`src/rtl/spi_ram_master_ctrl.sv`:
```
// Host-side SPI master that turns one byte read/write request into an address
// frame followed by a data frame, capturing MISO for reads.
module spi_ram_master_ctrl #(
  parameter int GAP_CYC = 2,
  parameter int RD_WAIT = 3
) (
  input  logic       clk,
  input  logic       rst,
  input  logic       req_valid,
  output logic       req_ready,
  input  logic       req_op,
  input  logic [7:0] req_addr,
  input  logic [7:0] req_wdata,
  output logic       rsp_valid,
  output logic [7:0] rsp_rdata,
  output logic       busy,
  output logic       SS_n,
  output logic       MOSI,
  input  logic       MISO
);

  typedef enum logic [2:0] {
    S_IDLE,
    S_SEL,
    S_SHIFT,
    S_TURN,
    S_CAPTURE,
    S_GAP
  } state_t;

  localparam logic       PH_ADDR   = 1'b0;
  localparam logic       PH_DATA   = 1'b1;
  localparam logic [7:0] GAP_LAST  = 8'(GAP_CYC - 1);
  localparam logic [7:0] TURN_LAST = 8'(RD_WAIT - 1);

  state_t      state_q, state_d;
  logic        phase_q, phase_d;
  logic        op_q, op_d;
  logic [7:0]  addr_q, addr_d;
  logic [7:0]  wdata_q, wdata_d;
  logic [3:0]  bit_cnt_q, bit_cnt_d;
  logic [7:0]  wait_cnt_q, wait_cnt_d;
  logic [7:0]  shreg_q, shreg_d;
  logic [7:0]  rdata_q, rdata_d;
  logic        rsp_valid_q, rsp_valid_d;
  logic        ss_n_q, ss_n_d;
  logic        mosi_q, mosi_d;
  logic        accept;
  logic [1:0]  cmd_d;
  logic [9:0]  frame_d;

  assign req_ready = (state_q == S_IDLE) && !rst;
  assign accept    = req_valid && req_ready;
  assign busy      = (state_q != S_IDLE);
  assign rsp_valid = rsp_valid_q;
  assign rsp_rdata = rdata_q;
  assign SS_n      = ss_n_q;
  assign MOSI      = mosi_q;

  // State register
  always_ff @(posedge clk) begin
    if (rst) begin
      state_q     <= S_IDLE;
      phase_q     <= PH_ADDR;
      op_q        <= 1'b0;
      addr_q      <= 8'h00;
      wdata_q     <= 8'h00;
      bit_cnt_q   <= 4'd0;
      wait_cnt_q  <= 8'd0;
      shreg_q     <= 8'h00;
      rdata_q     <= 8'h00;
      rsp_valid_q <= 1'b0;
      ss_n_q      <= 1'b1;
      mosi_q      <= 1'b0;
    end else begin
      state_q     <= state_d;
      phase_q     <= phase_d;
      op_q        <= op_d;
      addr_q      <= addr_d;
      wdata_q     <= wdata_d;
      bit_cnt_q   <= bit_cnt_d;
      wait_cnt_q  <= wait_cnt_d;
      shreg_q     <= shreg_d;
      rdata_q     <= rdata_d;
      rsp_valid_q <= rsp_valid_d;
      ss_n_q      <= ss_n_d;
      mosi_q      <= mosi_d;
    end
  end

  // Next-state and datapath
  always_comb begin
    state_d = state_q;
    phase_d = phase_q;
    op_d    = op_q;
    addr_d  = addr_q;
    wdata_d = wdata_q;
    case (state_q)
      S_IDLE: begin
        if (accept) begin
          state_d = S_SEL;
          phase_d = PH_ADDR;
          op_d    = req_op;
          addr_d  = req_addr;
          wdata_d = req_wdata;
        end
      end
      S_SEL: begin
        if (wait_cnt_q == 8'd1) state_d = S_SHIFT;
      end
      S_SHIFT: begin
        if (bit_cnt_q == 4'd9) begin
          state_d = (op_q && (phase_q == PH_DATA)) ? S_TURN : S_GAP;
        end
      end
      S_TURN: begin
        if (wait_cnt_q == TURN_LAST) state_d = S_CAPTURE;
      end
      S_CAPTURE: begin
        if (wait_cnt_q == 8'd7) state_d = S_GAP;
      end
      S_GAP: begin
        if (wait_cnt_q == GAP_LAST) begin
          if (phase_q == PH_ADDR) begin
            phase_d = PH_DATA;
            state_d = S_SEL;
          end else begin
            state_d = S_IDLE;
          end
        end
      end
      default: state_d = S_IDLE;
    endcase

    // Counters restart on every state entry, so no count leaks between states
    bit_cnt_d  = 4'd0;
    wait_cnt_d = 8'd0;
    if (state_d == state_q) begin
      if (state_q == S_SHIFT) begin
        bit_cnt_d = bit_cnt_q + 4'd1;
      end else if (state_q != S_IDLE) begin
        wait_cnt_d = wait_cnt_q + 8'd1;
      end
    end

    shreg_d = shreg_q;
    rdata_d = rdata_q;
    if (state_q == S_CAPTURE) begin
      shreg_d = {shreg_q[6:0], MISO};
      if (wait_cnt_q == 8'd7) rdata_d = {shreg_q[6:0], MISO};
    end
  end

  // Outputs are decoded from the next state so SS_n/MOSI come straight from flops
  always_comb begin
    cmd_d       = {op_d, phase_d};
    frame_d     = {cmd_d, (phase_d == PH_ADDR) ? addr_d : (op_d ? 8'h00 : wdata_d)};
    ss_n_d      = 1'b1;
    mosi_d      = 1'b0;
    rsp_valid_d = (state_q == S_GAP) && (state_d == S_IDLE);
    case (state_d)
      S_SEL: begin
        ss_n_d = 1'b0;
        mosi_d = cmd_d[1];
      end
      S_SHIFT: begin
        ss_n_d = 1'b0;
        mosi_d = frame_d[4'd9 - bit_cnt_d];
      end
      S_TURN, S_CAPTURE: begin
        ss_n_d = 1'b0;
      end
      default: begin
        ss_n_d = 1'b1;
        mosi_d = 1'b0;
      end
    endcase
  end

endmodule

```
`config.mk`:
```
export PLATFORM = ihp-sg13g2
export DESIGN_NAME = spi_ram_master_ctrl
export DESIGN_NICKNAME = d
export VERILOG_FILES = /design/src/rtl/spi_ram_master_ctrl.sv
export SDC_FILE = /design/constraint.sdc
export NUM_CORES = 1
export LEC_CHECK = 0
export ABC_AREA = 1
export BUFFER_PORTS_ARGS = -buffer_cell sg13g2_buf_2
export CORE_AREA = 25 25 125 128
export CTS_CLUSTER_SIZE = 7
export DETAILED_ROUTE_END_ITERATION = 10
export DIE_AREA = 0 0 150 153
export GPL_ROUTABILITY_DRIVEN = 0
export GPL_TIMING_DRIVEN = 1
export PLACE_DENSITY_LB_ADDON = 0.25
export SLEW_MARGIN = 0
export SYNTH_ARGS = -nofsm -noshare
export SYNTH_HDL_FRONTEND = slang
export SYNTH_SLANG_ARGS = --single-unit
```
`constraint.sdc`:
```
create_clock -name clk -period 1.93 [get_ports clk]
set_input_delay 0.386 -clock clk [delete_from_list [all_inputs] [get_ports clk]]
set_output_delay 0.386 -clock clk [all_outputs]
set_load 0.05 [all_outputs]
```
==> impl_metrics.env, run 1 <==
export IMPL_outcome="finished, final reports clean"
export IMPL_drv_cap=0
export IMPL_syn_inst=328
export IMPL_grt_use_metal2_pct=11.5
export IMPL_metal2Wirelength_mm=4.19
export IMPL_fin_worst_skew_ns=0.00497
export IMPL_cts_hold_buf=0
export IMPL_ant_nets=0
export IMPL_holdWs_ns=0.300
export IMPL_cp_arrival_ns=1.77
export IMPL_cts_resized=0
export IMPL_ys_seq_area_share_pct=51.9
export IMPL_finalCritPeriodShare_pct=85.8
export IMPL_clk_pin_slew_worst_paths_ns=0.05
export IMPL_yosys_most_used_dff="dfrbpq_1"
export IMPL_wirelength_mm=7.75
export IMPL_synth_seq_cells=51
export IMPL_numPortBuffers=33
export IMPL_p_per_area_nw_per_um2=356
export IMPL_power_total_w=0.00201
export IMPL_num_antenna_cells=0
export IMPL_grt_pass1_vias=2204
export IMPL_max_slew_margin_pct=87.9
export IMPL_p_leak_nw=275
export IMPL_clock_sinks=51
export IMPL_cp_start_kind="flop"
export IMPL_pre_cts_slack_ns=0.195
export IMPL_synth_most_common_cell="dfrbpq_1"
export IMPL_worst_pin_slew_ns=0.303
export IMPL_cts_made_buffers=9
export IMPL_worstPathMaxFanout=8
export IMPL_grt_busiest_layer="Metal2"
export IMPL_wl_metal4_um=61
export IMPL_yosys_warnings=1
export IMPL_layout_setup_ws_ns=0.274
export IMPL_fp_row_count=26
export IMPL_core_area_um2=9770
export IMPL_yosysTopAreaCellShare_pct=51.9
export IMPL_clockRootBuffer="buf_4"
export IMPL_cts_tree="done"
export IMPL_die_w_um=150
export IMPL_via_per_inst=5.03
export IMPL_area_growth_synth_to_final_pct=17.0
export IMPL_peakVddDrop_v=0.00570
export IMPL_start_util_pct=49.3
export IMPL_clk_latency_ns=0.23
export IMPL_hold_viol=0
export IMPL_clockBufferDepth=2
export IMPL_crit_path_end_kind="flop"
export IMPL_synth_avg_cell_area_um2=14.7
export IMPL_syn_cell_area_um2=4820
export IMPL_yosys_area_top_type="dfrbpq_1"
export IMPL_initialDrtViolationCount=68
export IMPL_max_freq_ghz=0.604
export IMPL_antenna_found_initial=0
export IMPL_final_max_slew_violation_count=0
export IMPL_setup_viol=0
export IMPL_grt_start_max_net_pins=9
export IMPL_synth_cell_types=28
export IMPL_tns_ns=0
export IMPL_drcViolationCount=0
export IMPL_crit_required_ns=2.04
export IMPL_die_y_um=153
export IMPL_h_tree_depth=3
export IMPL_grtUsagemetal4_pct=0
export IMPL_wl_metal3_mm=3.50
export IMPL_netlist_top_cells_area="dfrbpq_1 52%, nand2_1 7.5%, o21ai_1 6.2%"
export IMPL_ios=34
export IMPL_drv_fanout=0
export IMPL_n_tap_cell=0
export IMPL_final_nets=448
export IMPL_crit_type="flop to flop"
export IMPL_vias=2161
export IMPL_first_pass_iters=4
export IMPL_rsz0062_at_grt="no"
export IMPL_synth_top_cells_by_count="51 x dfrbpq_1, 50 x nand2_1, 37 x inv_1, 34 x nor2_1, 33 x o21ai_1"
export IMPL_grt_pass1_wl_mm=12.4
export IMPL_wl_per_cell_um=18.0
export IMPL_detailedPlacementHpwl_mm=6.34
export IMPL_grtUsagemetal3_pct=7.78
export IMPL_dieArea_um2=23000
export IMPL_drive_above_1_share_pct=15.3
export IMPL_worstHoldPathType="flop to flop"
export IMPL_track_usage_pct=4.73
export IMPL_period_needed_ns=1.66
export IMPL_cts_setup_buffers=0
export IMPL_grt_remaining_overflow=0
-- worst max-delay path: stages, from the launching register on --
cell,delay (ns)
dfrbpq_1,0.23
inv_2,0.05
nand2_2,0.09
nor2_2,0.07
nand3_1,0.14
buf_2,0.15
buf_1,0.15
o21ai_1,0.14
nor2_1,0.06
o21ai_1,0.09
nand2_1,0.07
nand2_1,0.04
nand2_1,0.05
nand2_1,0.04
nand2_1,0.06
nor2_2,0.06
nor2b_2,0.04
nor2b_2,0.04
-- cell type report --
class	count	area (um^2)
Inverter	42	245
Fill cell	570	4130
Sequential cell	51	2500
Clock inverter	5	27.2
Tie cell	51	370
Clock buffer	9	131
Multi-Input combinational cell	220	1920
Timing Repair Buffer	52	439
-- flip-flops by register name, summed over array words and instances, names as in the netlist, 3 cells and up --
signal	cells
addr_q	8
bit_cnt_q	4
rsp_rdata	8
shreg_q	7
state_q	3
wait_cnt_q	8
wdata_q	8
-- path summary, 6_finish.rpt --
check	cells past startpoint	start	slack, ns	to
setup reg to reg	17	state_q[2]$_SDFF_PP0_	0.27	MOSI$_SDFF_PP0_
setup / recovery	17	state_q[2]$_SDFF_PP0_	0.27	MOSI$_SDFF_PP0_
hold reg to reg	1	wait_cnt_q[0]$_SDFF_PP0_	0.30	wait_cnt_q[0]$_SDFF_PP0_
hold / removal	1	wait_cnt_q[0]$_SDFF_PP0_	0.30	wait_cnt_q[0]$_SDFF_PP0_
-- cell usage in the layout, fill, tap and decap left out --
cell type / instances
nand2b_1: 5
and3_1: 1
mux2_1: 1
inv_2: 3
buf_1: 18
dfrbpq_1: 51
buf_4: 9
a21oi_1: 25
nor3_1: 10
nand3_1: 24
nor3_2: 1
nor2b_2: 2
tiehi: 51
nor2_2: 9
nand2_2: 5
nor4_1: 1
a22oi_1: 1
and2_1: 9
nand2b_2: 1
buf_2: 34
nor2_1: 34
nand4_1: 1
xnor2_1: 3
nand2_1: 50
inv_4: 2
o21ai_1: 33
inv_1: 42
nor2b_1: 4
-- where the power goes --
part / total, W / internal [W] / switching, W
clock network: 0.000406 / 0.000180 / 0.000226
registers: 0.00146 / 0.00145 / 0.00000470
logic: 0.000142 / 0.0000506 / 0.0000918
total: 0.00201 / 0.00168 / 0.000322
-- kinds of logic after synthesis --
| group | share of synthesized area, % |
|---|---|
| mux | 0.377 |
| simple gates | 27.5 |
| compound gates | 11.2 |
| xor+xnor | 0.904 |
| flops | 51.9 |
| other cells | 0.151 |
| buf+inv | 8.03 |
-- layer usage --
layer / share of wire [%] / vias to the layer above
Metal5: 0 / -
Metal4: 0.79 / 0
Metal3: 45 / 15
Metal2: 54 / 911
Metal1: - / 1235
-- through the flow --
step / instances / instance area (um^2) / util (%)
finish: 430 / 5630 / 57.7
global route: 430 / 5630 / 57.7
CTS: 430 / 5630 / 57.7
detailed placement: 416 / 5480 / 56.1
global placement: 416 / 5480 / 56.1
floorplan: 378 / 5180 / -
(Power assumes the default switching activity.)
==> run 2, diff against run 1 <==
==> constraint.sdc (replaced) <==
create_clock -name clk -period 1.7 [get_ports clk]
set_input_delay 0.34 -clock clk [delete_from_list [all_inputs] [get_ports clk]]
set_output_delay 0.34 -clock clk [all_outputs]
set_load 0.05 [all_outputs]
==> impl_metrics.env, run 2 (synthesized netlist as in run 1, its figures left out) <==
export IMPL_power_total_w=0.00229
export IMPL_cpMostUsedCell="nand2_1"
export IMPL_setup_viol=0
export IMPL_regArea_um2=2500
export IMPL_fin_worst_skew_ns=0.00616
export IMPL_n_tap_cell=0
export IMPL_clockBufferDepth=2
export IMPL_tns_ns=0
export IMPL_pre_cts_slack_ns=0.107
export IMPL_layout_setup_ws_ns=0.168
export IMPL_cp_arrival_ns=1.65
export IMPL_multi_input_area_um2=1930
export IMPL_fp_row_count=26
export IMPL_p_per_area_nw_per_um2=399
export IMPL_wl_metal4_um=229
export IMPL_clk_latency_ns=0.23
export IMPL_max_freq_ghz=0.653
export IMPL_ios=34
export IMPL_critPathMaxStageDelay_ns=0.22
export IMPL_cts_tree="done"
export IMPL_grt_pass1_wl_mm=13.0
export IMPL_h_tree_depth=3
export IMPL_wl_metal3_mm=3.55
export IMPL_crit_required_ns=1.82
export IMPL_detailedPlacementHpwl_mm=6.29
export IMPL_final_cell_count_no_fill=440
export IMPL_cts_made_buffers=9
export IMPL_cp_start_kind="flop"
export IMPL_clockRootBuffer="buf_4"
export IMPL_dieArea_um2=23000
export IMPL_drive_above_1_share_pct=16.1
export IMPL_first_pass_iters=4
export IMPL_period_needed_ns=1.53
export IMPL_finalCritPeriodShare_pct=90.1
export IMPL_final_common_cell="tiehi"
export IMPL_clock_sinks=51
export IMPL_place_inst=424
export IMPL_final_max_slew_violation_count=0
export IMPL_crit_type="flop to flop"
export IMPL_drcViolationCount=0
export IMPL_cts_hold_buf=0
export IMPL_worst_pin_slew_ns=0.299
export IMPL_placedInstanceArea_um2=5550
export IMPL_antenna_found_initial=0
export IMPL_die_w_um=150
export IMPL_grt_pass1_vias=2262
export IMPL_ant_nets=0
export IMPL_initialDrtViolationCount=114
export IMPL_clk_pin_slew_worst_paths_ns=0.05
export IMPL_metal2Wirelength_mm=4.11
export IMPL_numPortBuffers=33
export IMPL_peakVddDrop_v=0.00240
export IMPL_final_nets=458
export IMPL_critPathBufInv=2
export IMPL_outcome="finished, final reports clean"
export IMPL_die_y_um=153
export IMPL_hold_viol=0
export IMPL_wirelength_mm=7.89
export IMPL_drv_cap=0
export IMPL_max_slew_margin_pct=88.1
export IMPL_vias=2211
export IMPL_core_area_um2=9770
export IMPL_grt_remaining_overflow=0
export IMPL_wl_per_cell_um=17.9
export IMPL_crit_path_end_kind="flop"
export IMPL_rsz0062_at_grt="no"
export IMPL_fillers=552
export IMPL_track_usage_pct=5.02
export IMPL_num_antenna_cells=0
export IMPL_fin_area_um2=5730
export IMPL_start_util_pct=49.3
export IMPL_path_cells="nor2_1 -> inv_1 -> nor2_1 -> nand3_1 -> nand2_2 -> nand2_2 -> buf_1 -> nand2_1 -> nand3_1 -> nand2_1 -> nand2_1 -> nand2_1 -> nand2_1 -> nor2_2 -> nor2b_2 -> nor2b_2"
export IMPL_p_leak_nw=273
export IMPL_drv_fanout=0
export IMPL_slowest_stage="dfrbpq_2"
export IMPL_worstHoldPathType="input pin to flop"
export IMPL_cp_top_family="simple AND/OR/NAND/NOR gates"
export IMPL_grt_start_max_net_pins=9
export IMPL_area_growth_synth_to_final_pct=19.0
export IMPL_layout_common_cells="51 x tiehi, 50 x nand2_1, 49 x dfrbpq_1"
export IMPL_worstPathMaxFanout=6
export IMPL_via_per_inst=5.03
## run 2: report_power, final
group	total [W]	switching (W)	internal (W)
combinational	0.000170	0.000108	0.0000625
clock	0.000460	0.000256	0.000204
sequential	0.00166	0.00000536	0.00165
total	0.00229	0.000368	0.00192
## run 2: timing repair
action	CTS	global route
gates resized for setup	0	3
hold endpoints to repair	0	0
endpoints found under the setup margin	0	1
setup buffers	0	2
## run 2: tightest hold or removal path, delay by kind of cell
kind                   cells  cell delay (ns)
AO/OA/AOI/OAI              1             0.05
buffers and inverters      2             0.09
## run 2: final cells by class
class | instances | share of cell area, %
Clock buffer | 9 | 2.28
Clock inverter | 5 | 0.475
Inverter | 42 | 4.27
Multi-Input combinational cell | 220 | 33.7
Sequential cell | 51 | 43.7
Tie cell | 51 | 6.46
Timing Repair Buffer | 62 | 9.18
## run 2: worst paths after layout
check                      startpoint                        end  slack, ns  cells after the start
max             state_q[1]$_SDFF_PP0_            MOSI$_SDFF_PP0_       0.17                     16
min reg2reg  wait_cnt_q[0]$_SDFF_PP0_   wait_cnt_q[0]$_SDFF_PP0_       0.30                      1
min                              MISO  rsp_rdata[0]$_SDFFE_PP0P_       0.28                      3
max reg2reg     state_q[1]$_SDFF_PP0_            MOSI$_SDFF_PP0_       0.17                     16
## run 2: routing by layer
metal   global-route usage, %  part of all wire, %  vias up
Metal2                   12.2                   52      921
Metal3                   8.26                   45       36
Metal5                      0                    0        -
Metal1                      -                    -     1254
Metal4                      0                  2.9        0
## run 2: per-stage QoR
stage               util [%]  hold WS, ns
floorplan                  -        0.269
global placement        56.8        0.289
detailed placement      56.8        0.294
CTS                     58.4        0.266
global route            58.7        0.253
finish                  58.7        0.279
==> run 3, diff against run 2 <==
--- a/config.mk
+++ b/config.mk
@@ -7,10 +7,10 @@
 export LEC_CHECK = 0
 export ABC_AREA = 1
 export BUFFER_PORTS_ARGS = -buffer_cell sg13g2_buf_2
-export CORE_AREA = 25 25 125 128
+export CORE_AREA = 25 25 118 121
 export CTS_CLUSTER_SIZE = 7
 export DETAILED_ROUTE_END_ITERATION = 10
-export DIE_AREA = 0 0 150 153
+export DIE_AREA = 0 0 143 146
 export GPL_ROUTABILITY_DRIVEN = 0
 export GPL_TIMING_DRIVEN = 1
 export PLACE_DENSITY_LB_ADDON = 0.25
==> impl_metrics.env, run 3 (synthesized netlist as in run 1, its figures left out) <==
export IMPL_crit_required_ns=1.82
export IMPL_wl_per_cell_um=18.0
export IMPL_num_antenna_cells=0
export IMPL_max_slew_margin_pct=88.5
export IMPL_fin_area_um2=5770
export IMPL_final_nets=462
export IMPL_cts_hold_buf=0
export IMPL_r2r_start="wait_cnt_q[4]$_SDFF_PP0_"
export IMPL_layout_common_cells="51 x dfrbpq_1, 51 x tiehi, 50 x nand2_1"
export IMPL_drcViolationCount=0
export IMPL_clockRootBuffer="buf_4"
export IMPL_die_y_um=146
export IMPL_antenna_found_initial=0
export IMPL_fp_row_count=25
export IMPL_die_w_um=143
export IMPL_path_cells="nor2_2 -> nand2_1 -> nor3_2 -> buf_1 -> nand3_1 -> nand2_2 -> nor2_2 -> nand3_1 -> buf_4 -> nor2_2 -> nor2b_1 -> nand2_1 -> nand2_1 -> nand2_1 -> nor2_2 -> nor2b_2 -> nor2b_2"
export IMPL_drv_cap=0
export IMPL_hold_viol=0
export IMPL_ios=34
export IMPL_critPathBufInv=2
export IMPL_grt_start_max_net_pins=9
export IMPL_clk_latency_ns=0.23
export IMPL_p_leak_nw=203
export IMPL_numPortBuffers=33
export IMPL_worst_pin_slew_ns=0.287
export IMPL_cts_made_buffers=9
export IMPL_clock_sinks=51
export IMPL_period_needed_ns=1.56
export IMPL_ant_nets=0
export IMPL_slowest_stage="dfrbpq_1"
export IMPL_rr_worst_depth=17
export IMPL_drive_above_1_share_pct=16.7
export IMPL_placedInstanceArea_um2=5530
export IMPL_finalCritPeriodShare_pct=91.9
export IMPL_cp_depth=17
export IMPL_worstPathMaxFanout=4
export IMPL_first_pass_iters=4
export IMPL_crit_type="flop to flop"
export IMPL_grt_pass1_vias=2203
export IMPL_setup_viol=0
export IMPL_core_area_um2=8710
export IMPL_peakVddDrop_v=0.0104
export IMPL_drv_fanout=0
export IMPL_via_per_inst=5.00
export IMPL_detailedPlacementHpwl_mm=6.42
export IMPL_crit_path_end_kind="flop"
export IMPL_dieArea_um2=20900
export IMPL_clk_pin_slew_worst_paths_ns=0.05
export IMPL_cp_start_kind="flop"
export IMPL_final_max_slew_violation_count=0
export IMPL_track_usage_pct=5.53
export IMPL_critPathMaxStageDelay_ns=0.20
export IMPL_crit_start="wait_cnt_q[4]$_SDFF_PP0_"
export IMPL_cp_arrival_ns=1.68
export IMPL_h_tree_depth=3
export IMPL_start_util_pct=55.3
export IMPL_max_freq_ghz=0.640
export IMPL_cts_tree="done"
export IMPL_worstHoldPathType="input pin to flop"
export IMPL_n_tap_cell=0
export IMPL_area_growth_synth_to_final_pct=19.9
export IMPL_fin_worst_skew_ns=0.00441
export IMPL_rrSetupSlack_ns=0.14
export IMPL_initialDrtViolationCount=130
export IMPL_cp_top_family="simple AND/OR/NAND/NOR gates"
export IMPL_vias=2219
export IMPL_worstSetupEndpoint="MOSI$_SDFF_PP0_"
export IMPL_clockBufferDepth=2
export IMPL_grt_pass1_wl_mm=13.0
export IMPL_p_per_area_nw_per_um2=396
export IMPL_power_total_w=0.00229
export IMPL_grt_remaining_overflow=0
export IMPL_reg2reg_to="MOSI$_SDFF_PP0_"
export IMPL_outcome="finished, final reports clean"
export IMPL_wirelength_mm=8.01
## run 3: worst min-delay path, stage by stage
cell and delay, ns:
buf_2 0.06, inv_1 0.03, a21oi_1 0.05
## run 3: how the worst min path moves through the flow
stage | startpoint | endpoint | slack, ns | depth (start not counted)
after floorplan | wait_cnt_q[0]$_SDFF_PP0_ | wait_cnt_q[0]$_SDFF_PP0_ | 0.27 | 1
after global placement | shreg_q[6]$_SDFFE_PP0P_ | shreg_q[6]$_SDFFE_PP0P_ | 0.29 | 2
after detailed placement | wait_cnt_q[0]$_SDFF_PP0_ | wait_cnt_q[0]$_SDFF_PP0_ | 0.30 | 1
after CTS | MISO | rsp_rdata[0]$_SDFFE_PP0P_ | 0.28 | 3
after global routing | MISO | rsp_rdata[0]$_SDFFE_PP0P_ | 0.28 | 3
final | MISO | rsp_rdata[0]$_SDFFE_PP0P_ | 0.28 | 3
## run 3: what timing repair did
| item | in CTS | in global routing |
|---|---|---|
| setup endpoints to repair | 0 | 1 |
| resized for setup | 0 | 3 |
| setup buffers | 0 | 9 |
## run 3: area by class of cell
| class | count | area [um^2] |
|---|---|---|
| timing repair buffer | 66 | 575 |
| fill | 482 | 2940 |
| sequential | 51 | 2500 |
| tie | 51 | 370 |
| clock buffer | 9 | 131 |
| clock inverter | 5 | 27.2 |
| multi-input combinational | 220 | 1930 |
| inverter | 42 | 245 |
## run 3: power breakdown
| group | internal [W] | total (W) | switching, W |
|---|---|---|---|
| clock network | 0.000204 | 0.000461 | 0.000257 |
| logic | 0.0000641 | 0.000170 | 0.000106 |
| registers | 0.00165 | 0.00166 | 0.00000611 |
| total | 0.00192 | 0.00229 | 0.000368 |
## run 3: metal layers
| layer | share of wire [%] | track usage (%) | wire length [um] | vias to the layer above |
|---|---|---|---|---|
| Metal1 | - | - | - | 1269 |
| Metal2 | 60 | 15.0 | 4780 | 919 |
| Metal3 | 39 | 7.82 | 3090 | 31 |
| Metal4 | 1.8 | 0 | 144 | 0 |
| Metal5 | 0 | 0 | 0 | - |
## run 3: per-stage QoR
stage / setup slack (ns) / TNS (ns) / std cells / hold WS (ns) / utilization (%)
6_report: 0.137 / 0 / 444 / 0.283 / 66.3
5_1_grt: -0.0431 / -0.0431 / 444 / 0.282 / 66.3
4_1_cts: 0.0681 / 0 / 435 / 0.275 / 65.3
3_5_place_dp: 0.0597 / 0 / 421 / 0.298 / 63.5
3_3_place_gp: 0.0953 / 0 / 421 / 0.286 / 63.5
2_1_floorplan: 0.269 / 0 / 378 / 0.269 / -
